[src/rtl/uart_tb_pkg.sv]
// rtl/uart_tb_pkg.sv - shared state encoding, data width and parity helper for the UART capture receiver
package uart_tb_pkg;

  typedef enum logic [2:0] {
    IDLE   = 3'd0,
    START  = 3'd1,
    DATA   = 3'd2,
    PARITY = 3'd3,
    STOP   = 3'd4,
    BREAK  = 3'd5
  } uart_rx_state_t;

  localparam int UART_DATA_BITS = 8;

  function automatic logic even_parity(input logic [7:0] d);
    return ^d;
  endfunction

endpackage

[src/rtl/uart_rx_capture_if.sv]
// rtl/uart_rx_capture_if.sv - serial input and character/strobe outputs of the UART capture receiver
interface uart_rx_capture_if;
  logic       rx;
  logic       data_valid;
  logic [7:0] data;
  logic       frame_err;
  logic       parity_err;
  logic       busy;

  modport slave  (input rx,  output data_valid, data, frame_err, parity_err, busy);
  modport master (output rx, input  data_valid, data, frame_err, parity_err, busy);
endinterface

[src/rtl/uart_rx_sync.sv]
// rtl/uart_rx_sync.sv - two-flop synchronizer for the asynchronous rx line, resets to idle-high
module uart_rx_sync (
  input  logic clk,
  input  logic rst,
  input  logic rx_i,
  output logic rx_s_o
);
  logic meta_q;
  logic sync_q;

  always_ff @(posedge clk) begin
    if (rst) begin
      meta_q <= 1'b1;
      sync_q <= 1'b1;
    end else begin
      meta_q <= rx_i;
      sync_q <= meta_q;
    end
  end

  assign rx_s_o = sync_q;
endmodule

[src/rtl/uart_rx_capture.sv]
// rtl/uart_rx_capture.sv - oversampling UART receiver top; define UART_RX_PARITY_EN for an even parity bit
module uart_rx_capture
  import uart_tb_pkg::*;
#(
  parameter int CLKS_PER_BIT = 16,
  parameter int STOP_BITS    = 1
) (
  input  logic               clk,
  input  logic               rst,
  uart_rx_capture_if.slave   bus
);
  localparam int CW = $clog2(CLKS_PER_BIT);
  localparam logic [CW-1:0] HALF_M1   = CW'(CLKS_PER_BIT / 2 - 1);
  localparam logic [CW-1:0] FULL_M1   = CW'(CLKS_PER_BIT - 1);
  localparam logic [2:0]    LAST_BIT  = 3'(UART_DATA_BITS - 1);
  localparam logic [2:0]    LAST_STOP = 3'(STOP_BITS - 1);

  logic rx_s;

  uart_rx_sync u_sync (
    .clk    (clk),
    .rst    (rst),
    .rx_i   (bus.rx),
    .rx_s_o (rx_s)
  );

  uart_rx_state_t state_q, state_d;
  logic [CW-1:0]  cnt_q, cnt_d;
  logic [2:0]     bit_q, bit_d;
  logic [7:0]     shreg_q, shreg_d;
  logic [7:0]     data_q, data_d;
  logic           dv_q, dv_d;
  logic           fe_q, fe_d;
`ifdef UART_RX_PARITY_EN
  logic           pe_q, pe_d;
  logic           par_bad_q, par_bad_d;
`endif

  always_ff @(posedge clk) begin
    if (rst) begin
      state_q <= IDLE;
      cnt_q   <= '0;
      bit_q   <= '0;
      shreg_q <= '0;
      data_q  <= '0;
      dv_q    <= 1'b0;
      fe_q    <= 1'b0;
`ifdef UART_RX_PARITY_EN
      pe_q      <= 1'b0;
      par_bad_q <= 1'b0;
`endif
    end else begin
      state_q <= state_d;
      cnt_q   <= cnt_d;
      bit_q   <= bit_d;
      shreg_q <= shreg_d;
      data_q  <= data_d;
      dv_q    <= dv_d;
      fe_q    <= fe_d;
`ifdef UART_RX_PARITY_EN
      pe_q      <= pe_d;
      par_bad_q <= par_bad_d;
`endif
    end
  end

  // bit_q doubles as the stop-bit index once the data bits are in
  always_comb begin
    state_d = state_q;
    cnt_d   = cnt_q;
    bit_d   = bit_q;
    shreg_d = shreg_q;
    data_d  = data_q;
    dv_d    = 1'b0;
    fe_d    = 1'b0;
`ifdef UART_RX_PARITY_EN
    pe_d      = 1'b0;
    par_bad_d = par_bad_q;
`endif
    unique case (state_q)
      IDLE: begin
        if (!rx_s) begin
          state_d = START;
          cnt_d   = '0;
        end
      end
      START: begin
        if (cnt_q == HALF_M1) begin
          cnt_d   = '0;
          bit_d   = '0;
          state_d = rx_s ? IDLE : DATA;
        end else begin
          cnt_d = cnt_q + 1'b1;
        end
      end
      DATA: begin
        if (cnt_q == FULL_M1) begin
          cnt_d   = '0;
          shreg_d = {rx_s, shreg_q[7:1]};
          bit_d   = bit_q + 3'd1;
          if (bit_q == LAST_BIT) begin
            bit_d = '0;
`ifdef UART_RX_PARITY_EN
            state_d = PARITY;
`else
            state_d = STOP;
`endif
          end
        end else begin
          cnt_d = cnt_q + 1'b1;
        end
      end
`ifdef UART_RX_PARITY_EN
      PARITY: begin
        if (cnt_q == FULL_M1) begin
          cnt_d     = '0;
          par_bad_d = (rx_s != even_parity(shreg_q));
          state_d   = STOP;
        end else begin
          cnt_d = cnt_q + 1'b1;
        end
      end
`endif
      STOP: begin
        if (cnt_q == FULL_M1) begin
          cnt_d = '0;
          if (!rx_s) begin
            fe_d    = 1'b1;
            state_d = BREAK;
          end else if (bit_q == LAST_STOP) begin
            dv_d    = 1'b1;
            data_d  = shreg_q;
            state_d = IDLE;
`ifdef UART_RX_PARITY_EN
            pe_d = par_bad_q;
`endif
          end else begin
            bit_d = bit_q + 3'd1;
          end
        end else begin
          cnt_d = cnt_q + 1'b1;
        end
      end
      BREAK: begin
        if (rx_s) state_d = IDLE;
      end
      default: state_d = IDLE;
    endcase
  end

  assign bus.data_valid = dv_q;
  assign bus.data       = data_q;
  assign bus.frame_err  = fe_q;
  assign bus.busy       = (state_q != IDLE);
`ifdef UART_RX_PARITY_EN
  assign bus.parity_err = pe_q;
`else
  assign bus.parity_err = 1'b0;
`endif
endmodule
[src/flat_wrapper.sv]
// flat-port wrapper written by rule: the top's interface ports become plain ports
module uart_rx_capture_flat import uart_tb_pkg::*;
#(
  parameter int CLKS_PER_BIT = 16,
  parameter int STOP_BITS    = 1
)
  (clk, rst, bus_rx, bus_data_valid, bus_data, bus_frame_err, bus_parity_err, bus_busy);
  uart_rx_capture_if bus_i ();
  input  logic clk;
  input  logic rst;
  input wire logic [$bits(bus_i.rx)-1:0] bus_rx;
  output wire logic [$bits(bus_i.data_valid)-1:0] bus_data_valid;
  output wire logic [$bits(bus_i.data)-1:0] bus_data;
  output wire logic [$bits(bus_i.frame_err)-1:0] bus_frame_err;
  output wire logic [$bits(bus_i.parity_err)-1:0] bus_parity_err;
  output wire logic [$bits(bus_i.busy)-1:0] bus_busy;
  assign bus_i.rx = bus_rx;
  assign bus_data_valid = bus_i.data_valid;
  assign bus_data = bus_i.data;
  assign bus_frame_err = bus_i.frame_err;
  assign bus_parity_err = bus_i.parity_err;
  assign bus_busy = bus_i.busy;
  uart_rx_capture #(.CLKS_PER_BIT(CLKS_PER_BIT), .STOP_BITS(STOP_BITS)) u_core (.clk(clk), .rst(rst), .bus(bus_i));
endmodule
[config.mk]
export PLATFORM = asap7
export DESIGN_NAME = uart_rx_capture_flat
export DESIGN_NICKNAME = d
export VERILOG_FILES = /design/src/rtl/uart_tb_pkg.sv /design/src/rtl/uart_rx_capture_if.sv /design/src/rtl/uart_rx_sync.sv /design/src/rtl/uart_rx_capture.sv /design/src/flat_wrapper.sv
export SDC_FILE = /design/constraint.sdc
export NUM_CORES = 1
export LEC_CHECK = 0
export ABC_AREA = 1
export BUFFER_PORTS_ARGS = -buffer_cell BUFx3_ASAP7_75t_R
export CELL_PAD_IN_SITES_DETAIL_PLACEMENT = 1
export CELL_PAD_IN_SITES_GLOBAL_PLACEMENT = 2
export CORE_MARGIN = 1
export CORE_UTILIZATION = 39
export CORNER = TC
export DETAILED_ROUTE_END_ITERATION = 8
export MAX_ROUTING_LAYER = M5
export PLACE_DENSITY = 0.82
export SYNTH_ARGS = -nofsm -noshare
export SYNTH_HDL_FRONTEND = slang
export SYNTH_SLANG_ARGS = --single-unit
[constraint.sdc]
# times in ps, capacitances in fF
create_clock -name clk -period 270 [get_ports clk]
set_input_delay 40.5 -clock clk [delete_from_list [all_inputs] [get_ports clk]]
set_output_delay 40.5 -clock clk [all_outputs]
set_load 0.5 [all_outputs]
## Word level (Yosys, flattened, before mapping)

Cells that the tools add are included.

- Flip-flop bits (word level): 30
- Bits in latches: 0
- Bits in writable memories: 0
- Bits in read-only memories: 0
- Input port bits: 3
- Output and inout port bits: 12
- Word-level logic and storage cells: 66
- Memories: 0

- $add $sub $neg: 2
- Multiply operators: 0
- Divide/modulo/power cells: 0
- $lt $le $gt $ge: 0
- Equality and inequality tests: 16
- Shift-type cells: 0
- Multiplexer cells: 23
- Bitwise logic cells: 3
- Reduce and logical (&&, ||, !) cells: 13

Operator list:

| cell | number |
|---|---|
| 3-bit two-way mux | 14 |
| 3-bit one-hot mux with 5 select lines | 1 |
| 4-bit two-way mux | 3 |
| 4-bit one-hot mux with 3 select lines | 1 |
| 3-bit == test (second input constant) | 3 |
| 3-bit one-hot mux with 3 select lines | 1 |
| 3-bit nonzero test | 3 |
| 2-bit by 1-bit inequality test with 1-bit output (second input constant) | 4 |
| 2-bit inequality test (second input constant) | 4 |
| 7-bit AND reduction | 1 |
| 3-bit logical NOT | 2 |
| 6-bit AND reduction | 1 |
| 4-bit by 1-bit adder with 4-bit output (second input constant) | 1 |
| 4-bit by 3-bit == test with 1-bit output (second input constant) | 1 |
| 4-bit == test (second input constant) | 1 |
| 2-bit AND reduction | 2 |
| 4-bit AND reduction | 1 |
| 4-bit OR reduction | 1 |
| 3-bit by 1-bit adder with 3-bit output (second input constant) | 1 |
| 3-bit by 1-bit == test with 1-bit output (second input constant) | 1 |
| 3-bit by 2-bit == test with 1-bit output (second input constant) | 1 |
| 3-bit by 2-bit inequality test with 1-bit output (second input constant) | 1 |
| 1-bit NOT | 3 |
| 3-bit OR reduction | 1 |
| 3 further kinds | 4 |

## Logic depth before layout (Yosys ltp)

Gate-level depths: netlist of the first run.

- Depth after elaboration: 5
- Gate-level depth with buffers: 8
- Depth with buffers taken out: 8

## Modules after synthesis

A second synthesis of the first run with hierarchy kept.

- Cell total of the unflattened synthesis: 208
- Area, all modules: 26.040 um^2

Modules (own cells, without submodules):

| module | instances | cells each | area an instance (um^2) | sequential area each (um^2) |
|---|---|---|---|---|
| uart_rx_capture | 1 | 201 | 25.019 | 8.165 |
| uart_rx_sync | 1 | 7 | 1.021 | 0.583 |

## Least setup slack after synthesis of the first run

OpenSTA, ideal clock, no wires.

- Path kind: reg2reg
- From: register u_core.u_sync.sync_q, in the netlist u_core.u_sync.rx_s_o
- To: register u_core.state_q[0]
- Library setup time: 21.5 ps
- Arrival time: 224.3 ps
- Required time: 248.5 ps
- Path slack: 24.2 ps
- Stages on the path, launching flop included: 8
- Buffers on the path: 0
- Clock period less this slack: 245.8 ps
- Cells stage by stage: DFFHQNx1 -> INVx1 -> NOR2x1 -> NAND2x1 -> OAI21x1 -> NOR2x1 -> NAND3x1 -> AOI21x1

- Longest elaborated chain between the ends: 3
- Elaborated cells on any way between the ends: 7
- Classes of those cells: eq/ne: 3; mux: 3; reduce/logical: 1

Ends and longest elaborated chain:

| item | RTL line | source |
|---|---|---|
| from (decl) | uart_rx_sync.sv:9 | `logic sync_q;` |
| from (signal assigned) | uart_rx_sync.sv:17 | `sync_q <= meta_q;` |
| 3-bit two-way mux | uart_rx_capture.sv:127 | `if (!rx_s) begin` |
| 3-bit two-way mux | uart_rx_capture.sv:125 | `if (cnt_q == FULL_M1) begin` |
| 3-bit one-hot mux with 5 select lines | uart_rx_capture.sv:80 | `unique case (state_q)` |
| to (signal assigned) | uart_rx_capture.sv:53 | `state_q <= state_d;` |
| to (decl) | uart_rx_capture.sv:27 | `uart_rx_state_t state_q, state_d;` |

Several ways; a longest one is shown, not always the timed one. The select of a mux whose other input is x is not followed.
A chain may end at the register's enable or synchronous reset.

## Worst setup path in the final report of the first run

- From: register u_core.state_q[2]
- To: output bus_busy

- Longest elaborated chain between the ends: 1

Ends and longest elaborated chain:

| item | RTL line | source |
|---|---|---|
| 3-bit nonzero test | uart_rx_capture.sv:154 | `assign bus.busy = (state_q != IDLE);` |
| to (decl) | flat_wrapper.sv:16 | `output wire logic [$bits(bus_i.busy)-1:0] bus_busy;` |

No other way between the ends.

==> results of run 1 <==
-- metal layers --
| metal | vias to the layer above | routed length (µm) | track usage (%) |
|---|---|---|---|
| M7 | - | 0 | - |
| M6 | 0 | 0 | - |
| M5 | 0 | 10 | 1.751 |
| M4 | 15 | 22 | 2.123 |
| M3 | 34 | 203 | 11.12 |
| M2 | 932 | 194 | 12.92 |
| M1 | 723 | - | - |
-- final timing paths --
path / start / depth (start not counted) / slack (ps) / endpoint
max: u_core.state_q[2]$_SDFFE_PP0P_ / 4 / 9 / bus_busy
min: bus_rx / 2 / 4 / u_core.u_sync.meta_q$_SDFF_PP1_
max reg2reg: u_core.state_q[0]$_SDFFE_PP0P_ / 8 / 15 / u_core.bit_q[1]$_SDFFE_PP0P_
min reg2reg: u_core.u_sync.meta_q$_SDFF_PP1_ / 1 / 45 / u_core.u_sync.rx_s_o$_SDFF_PP1_
-- worst max-delay path: cells and delay by family (launching register included) --
family	cells	cell delay, ps
buf+inv	3	61
flops	1	80
simple gates	1	26
-- cell usage after synthesis --
| cell | instances |
|---|---|
| XOR2x2 | 1 |
| BUFx2 | 4 |
| NAND3x1 | 9 |
| NOR2x2 | 6 |
| NOR3x1 | 3 |
| TIELOx1 | 1 |
| AND2x2 | 4 |
| BUFx12f | 1 |
| AO21x1 | 6 |
| OR2x2 | 1 |
| OA21x2 | 13 |
| XNOR2x2 | 1 |
| OA211x2 | 8 |
| BUFx3 | 1 |
| AND4x1 | 1 |
| OAI21x1 | 8 |
| INVx2 | 2 |
| NAND2x2 | 4 |
| NOR2x1 | 20 |
| NAND2x1 | 26 |
| BUFx6f | 3 |
| DFFHQNx1 | 30 |
| AOI21x1 | 17 |
| INVx3 | 1 |
| AND3x1 | 10 |
| INVx1 | 29 |
| AND2x4 | 1 |
-- through the flow --
step / utilization, % / cell area (µm²) / setup TNS (ps) / hold slack, ps / cells
after floorplan: - / 26.32 / 0 / 45.68 / 211
after global placement: 44.00 / 29.06 / 0 / 46.19 / 285
after detailed placement: 44.00 / 29.06 / 0 / 46.91 / 285
after CTS: 46.14 / 30.47 / 0 / 3.408 / 296
after global routing: 46.29 / 30.57 / -0.6050 / 0.6888 / 297
final: 46.29 / 30.57 / 0 / 4.418 / 297
-- cell usage in the layout (no fill, tap or decap), drive strengths merged, types with 6 or more instances in the layout --
cell,count
AO21,6
NAND3,9
NOR2,26
NAND2,30
AND3,10
OA211,8
AOI21,17
OAI21,8
INV,32
OA21,13
DFFHQN,30
BUF,35
-- repair_timing --
item                                    4_1_cts  5_1_grt
setup buffers                                 3        1
endpoints found under the setup margin        1        1
endpoints found under the hold margin         0        0
resized for setup                             2        1
-- cells by family after synthesis --
| logic type | count (synthesis) | synth area share [%] |
|---|---|---|
| other | 1 | 0.1662 |
| AND/OR/NAND/NOR | 85 | 34.07 |
| AO/OA/AOI/OAI | 52 | 21.66 |
| XOR/XNOR | 2 | 1.219 |
| flip-flops | 30 | 33.24 |
| buffers and inverters | 41 | 9.640 |
-- where the power goes --
group	switching, µW	internal (µW)	leakage [µW]	total [µW]
Sequential	3.68	136	0.00674	140
Combinational	41.8	29.1	0.0218	71.0
Clock	48.7	77.6	0.00150	126
Total	94.2	243	0.0300	337
-- flip-flops by register name, indices dropped and copies added, names as in the netlist --
name and count:
u_core.bit_q 3, u_core.bus.data 8, u_core.bus.data_valid 1, u_core.bus.frame_err 1
u_core.cnt_q 4, u_core.shreg_q 8, u_core.state_q 3, u_core.u_sync.meta_q 1
u_core.u_sync.rx_s_o 1
-- cell type report --
type	instances	area share [%]
flip-flops and latches	30	28.76
repair buffers	27	7.916
well taps	60	5.722
multi-input cells	139	49.02
inverters	32	4.769
tie cells	1	0.1431
clock buffers	8	3.672
==> flow_metrics.env, run 1 <==
export IMPL_status="complete, no violations"
export IMPL_clock_tree_root_cell="BUFx2"
export IMPL_drive_above_1_share_pct=33.76
export IMPL_antenna_cells=0
export IMPL_seq_area_um2=8.792
export IMPL_viasPerCell=5.737
export IMPL_clk_pin_slew_ps=32
export IMPL_vias=1704
export IMPL_die_w_um=10.21
export IMPL_fin_worst_skew_ps=4.867
export IMPL_slew_viol_final=0
export IMPL_fp_dieH_um=10.21
export IMPL_start_kind="register"
export IMPL_fin_ws_ps=9.453
export IMPL_path_max_fanout=4
export IMPL_crit_chain="INVx3 > NOR2x1 > INVx1 > BUFx3"
export IMPL_slowest_delay_ps=80
export IMPL_synth_net_count=214
export IMPL_grt_first_pass_wirelength_um=743
export IMPL_yosysSeqAreaShare_pct=33.24
export IMPL_firstDrtPassIters=2
export IMPL_clk_latency_ps=52
export IMPL_synth_area_leaders="DFFHQNx1 33%, NAND2x1 8.6%, AOI21x1 7.5%, NOR2x1 6.6%, NAND3x1 5.5%"
export IMPL_synthCells=211
export IMPL_cts_made_buffers=5
export IMPL_io_pins=15
export IMPL_synth_seq_cells=30
export IMPL_grt_max_degree=17
export IMPL_wire_per_inst_um=1.451
export IMPL_clock_fmax_mhz=3838
export IMPL_powerDensity_mw_per_mm2=11030
export IMPL_netlist_area_um2=26.32
export IMPL_fin_crit_ps=260.5
export IMPL_slowest_stage="DFFHQNx2"
export IMPL_synth_top_area_share_pct=33.24
export IMPL_drtIter0Drc=24
export IMPL_avgSynthCellArea_um2=0.1247
export IMPL_routabilityCongestion=0.5127
export IMPL_synth_top_cell_by_area="DFFHQNx1"
export IMPL_crit_arrival_ps=220
export IMPL_cts_tree="done"
export IMPL_cp_end_kind="output pin"
export IMPL_route_detailed_drc=0
export IMPL_dp_hpwl_um=333.2
export IMPL_fp_row_count=30
export IMPL_setup_viol=0
export IMPL_grt_overflow_total=0
export IMPL_clk_path_buf_depth=2
export IMPL_max_cap_violations=0
export IMPL_start_util_pct=39.85
export IMPL_required_ps=230
export IMPL_grt_use_total_pct=7.449
export IMPL_yosys_warnings=1
export IMPL_drt_wl_total_um=431
export IMPL_clock_sinks=30
export IMPL_drtAntennaViolNets=0
export IMPL_hold_class="in2reg"
export IMPL_die_area_um2=104.3
export IMPL_slew_headroom_pct=76.99
export IMPL_leakagePower_uw=0.02999
export IMPL_numPortBuffers=13
export IMPL_nets=239
export IMPL_finalPower_uw=337.2
export IMPL_final_hold_viol_count=0
export IMPL_syn_to_final_growth_pct=16.18
export IMPL_pre_cts_ws_ps=4.534
export IMPL_cts_hold_buf=0
export IMPL_n_fill_cell=456
export IMPL_vdd_drop_max_uv=3561
export IMPL_coreArea_um2=66.05
export IMPL_synth_cell_types=27
export IMPL_tightest_slew_ps=73.64
export IMPL_multi_input_area_um2=14.99
export IMPL_path_class="reg2out"
export IMPL_grt_pass1_vias=1680
export IMPL_timing_final_crit_share_pct=96.50
export IMPL_grt_setup_unrepaired="yes"
export IMPL_h_tree_depth=2
(Power assumes the default switching activity.)
==> run 2: changes to the inputs <==
==> constraint.sdc (replaced) <==
# times in ps, capacitances in fF
create_clock -name clk -period 260 [get_ports clk]
set_input_delay 39 -clock clk [delete_from_list [all_inputs] [get_ports clk]]
set_output_delay 39 -clock clk [all_outputs]
set_load 0.5 [all_outputs]
==> run 2 against run 1 <==
  * Clock-buffer cell count is 2 lower
  * Global-route usage grew 0.054 points
  * Hold slack improved by 0.91 ps
  * Setup slack got worse by 3.0 ps
  * Non-clock buffer count is 2 higher
  * Final cell count is 0.34% higher
  * Total power fell by 12%
  * Register-to-register slack got worse by 2 ps
  * Critical path type unchanged
  * First-iteration DRC count is 58% higher
  * Clock skew is 0.45 ps lower
  * Die area unchanged
  * Critical path depth increased by 1
==> flow_metrics.env, run 2 (synthesized netlist as in run 1, its figures left out) <==
export IMPL_grt_overflow_total=0
export IMPL_slew_headroom_pct=77.32
export IMPL_path_max_fanout=7
export IMPL_route_detailed_drc=0
export IMPL_clock_tree_root_cell="BUFx2"
export IMPL_powerDensity_mw_per_mm2=9836
export IMPL_grt_pass1_vias=1636
export IMPL_antenna_cells=0
export IMPL_start_kind="register"
export IMPL_hold_class="in2reg"
export IMPL_timing_hold_worst_start="bus_rx"
export IMPL_dp_hpwl_um=343.3
export IMPL_clk_latency_ps=51
export IMPL_vias=1682
export IMPL_grtUsagem4_pct=2.123
export IMPL_status="complete, no violations"
export IMPL_utilization_pct=45.92
export IMPL_clock_sinks=30
export IMPL_nets=241
export IMPL_final_hold_viol_count=0
export IMPL_n_fill_cell=452
export IMPL_drt_wl_total_um=436
export IMPL_numPortBuffers=13
export IMPL_grt_max_degree=19
export IMPL_fin_ws_ps=6.447
export IMPL_m2_usage_pct=12.95
export IMPL_grt_use_total_pct=7.504
export IMPL_tightest_slew_ps=72.58
export IMPL_routabilityCongestion=0.5534
export IMPL_io_pins=15
export IMPL_clk_pin_slew_ps=29
export IMPL_clk_path_buf_depth=2
export IMPL_wire_per_inst_um=1.463
export IMPL_viasPerCell=5.644
export IMPL_drtIter0Drc=38
export IMPL_drive_above_1_share_pct=34.03
export IMPL_drtAntennaViolNets=0
export IMPL_grt_setup_unrepaired="yes"
export IMPL_setup_viol=0
export IMPL_min_to="u_core.u_sync.meta_q$_SDFF_PP1_"
export IMPL_hold_ws_ps=5.330
export IMPL_leakagePower_uw=0.02973
export IMPL_h_tree_depth=2
export IMPL_path_class="reg2out"
export IMPL_final_cell_mix="29 x INVx1, 29 x DFFHQNx1, 27 x BUFx3"
export IMPL_timing_rr_start="u_core.state_q[1]$_SDFFE_PP0P_"
export IMPL_multi_input_area_um2=15.10
export IMPL_cp_end_kind="output pin"
export IMPL_grt_use_m3_pct=11.61
export IMPL_fp_dieH_um=10.21
export IMPL_r2r_cells=8
export IMPL_crit_arrival_ps=215
export IMPL_vdd_drop_max_uv=2116
export IMPL_pre_cts_ws_ps=13.56
export IMPL_coreArea_um2=66.05
export IMPL_crit_reg2reg_capture="u_core.bit_q[1]$_SDFFE_PP0P_"
export IMPL_fin_crit_ps=253.6
export IMPL_reg2reg_slack_ps=13
export IMPL_seq_area_um2=8.763
export IMPL_cts_made_buffers=5
export IMPL_clock_fmax_mhz=3944
export IMPL_fin_worst_skew_ps=4.420
export IMPL_slew_viol_final=0
export IMPL_fp_row_count=30
export IMPL_die_w_um=10.21
export IMPL_busiest_layer="M2"
export IMPL_cts_tree="done"
export IMPL_firstDrtPassIters=2
export IMPL_grt_first_pass_wirelength_um=747
export IMPL_die_area_um2=104.3
export IMPL_timing_final_crit_share_pct=97.52
export IMPL_max_cap_violations=0
export IMPL_finalPower_uw=298.3
export IMPL_syn_to_final_growth_pct=15.24
export IMPL_hold_depth=2
export IMPL_cts_hold_buf=0
export IMPL_start_util_pct=39.85
export IMPL_required_ps=221
-- run 2: changes by cell type in the layout (fill, tap and decap cells not counted), sizes merged --
cell  before  now
INV       32   33
-- run 2: cell type report --
class / count / area share, %
repair buffers: 29 / 8.750
flip-flops and latches: 30 / 28.89
well taps: 60 / 5.769
clock inverters: 1 / 0.2404
tie cells: 1 / 0.1442
inverters: 32 / 4.808
multi-input cells: 139 / 49.81
clock buffers: 6 / 1.587
-- run 2: worst max-delay path, stage by stage (launching register included) --
cell and delay (ps):
DFFHQNx1 57, BUFx6f 26, NAND2x1 25, NOR2x1 20
INVx1 16, BUFx3 18
-- run 2: metrics by stage --
step / setup TNS, ps / std cells / instance area, µm²
after floorplan: 0 / 211 / 26.32
after global placement: 0 / 289 / 29.47
after detailed placement: 0 / 289 / 29.47
after CTS: 0 / 298 / 30.21
after global routing: -4.994 / 298 / 30.33
final: 0 / 298 / 30.33
-- run 2: layer usage --
metal  wire [µm]  vias up  part of all wire, %
M7             0        -                    0
M6             0        0                    0
M3           210       41                   48
M2           192      903                   44
M1             -      726                    -
M4            25       12                  5.7
M5             8        0                  1.8
-- run 2: repair_timing --
item                       4_1_cts  5_1_grt
resized for setup                1        2
gates cloned                     0        0
setup endpoints to repair        1        4
pin swaps                        0        1
setup buffers                    2        0
-- run 2: worst max path at each step --
stage / start / slack [ps] / cells after the start / to
2_1_floorplan: u_core.u_sync.rx_s_o$_SDFF_PP1_ / 14 / 7 / u_core.state_q[0]$_SDFFE_PP0P_
3_3_place_gp: u_core.state_q[2]$_SDFFE_PP0P_ / 15 / 7 / u_core.bit_q[1]$_SDFFE_PP0P_
3_5_place_dp: u_core.state_q[2]$_SDFFE_PP0P_ / 14 / 7 / u_core.bit_q[1]$_SDFFE_PP0P_
4_1_cts: u_core.state_q[0]$_SDFFE_PP0P_ / 5 / 5 / bus_busy
5_1_grt: u_core.state_q[0]$_SDFFE_PP0P_ / -5 / 5 / bus_busy
6_report: u_core.state_q[0]$_SDFFE_PP0P_ / 6 / 5 / bus_busy
-- run 2: report_power, final --
group          internal, µW  switching, µW  leakage, µW
sequential              141           2.82      0.00663
combinational          31.7           46.5       0.0226
clock                  28.2           47.8     0.000554
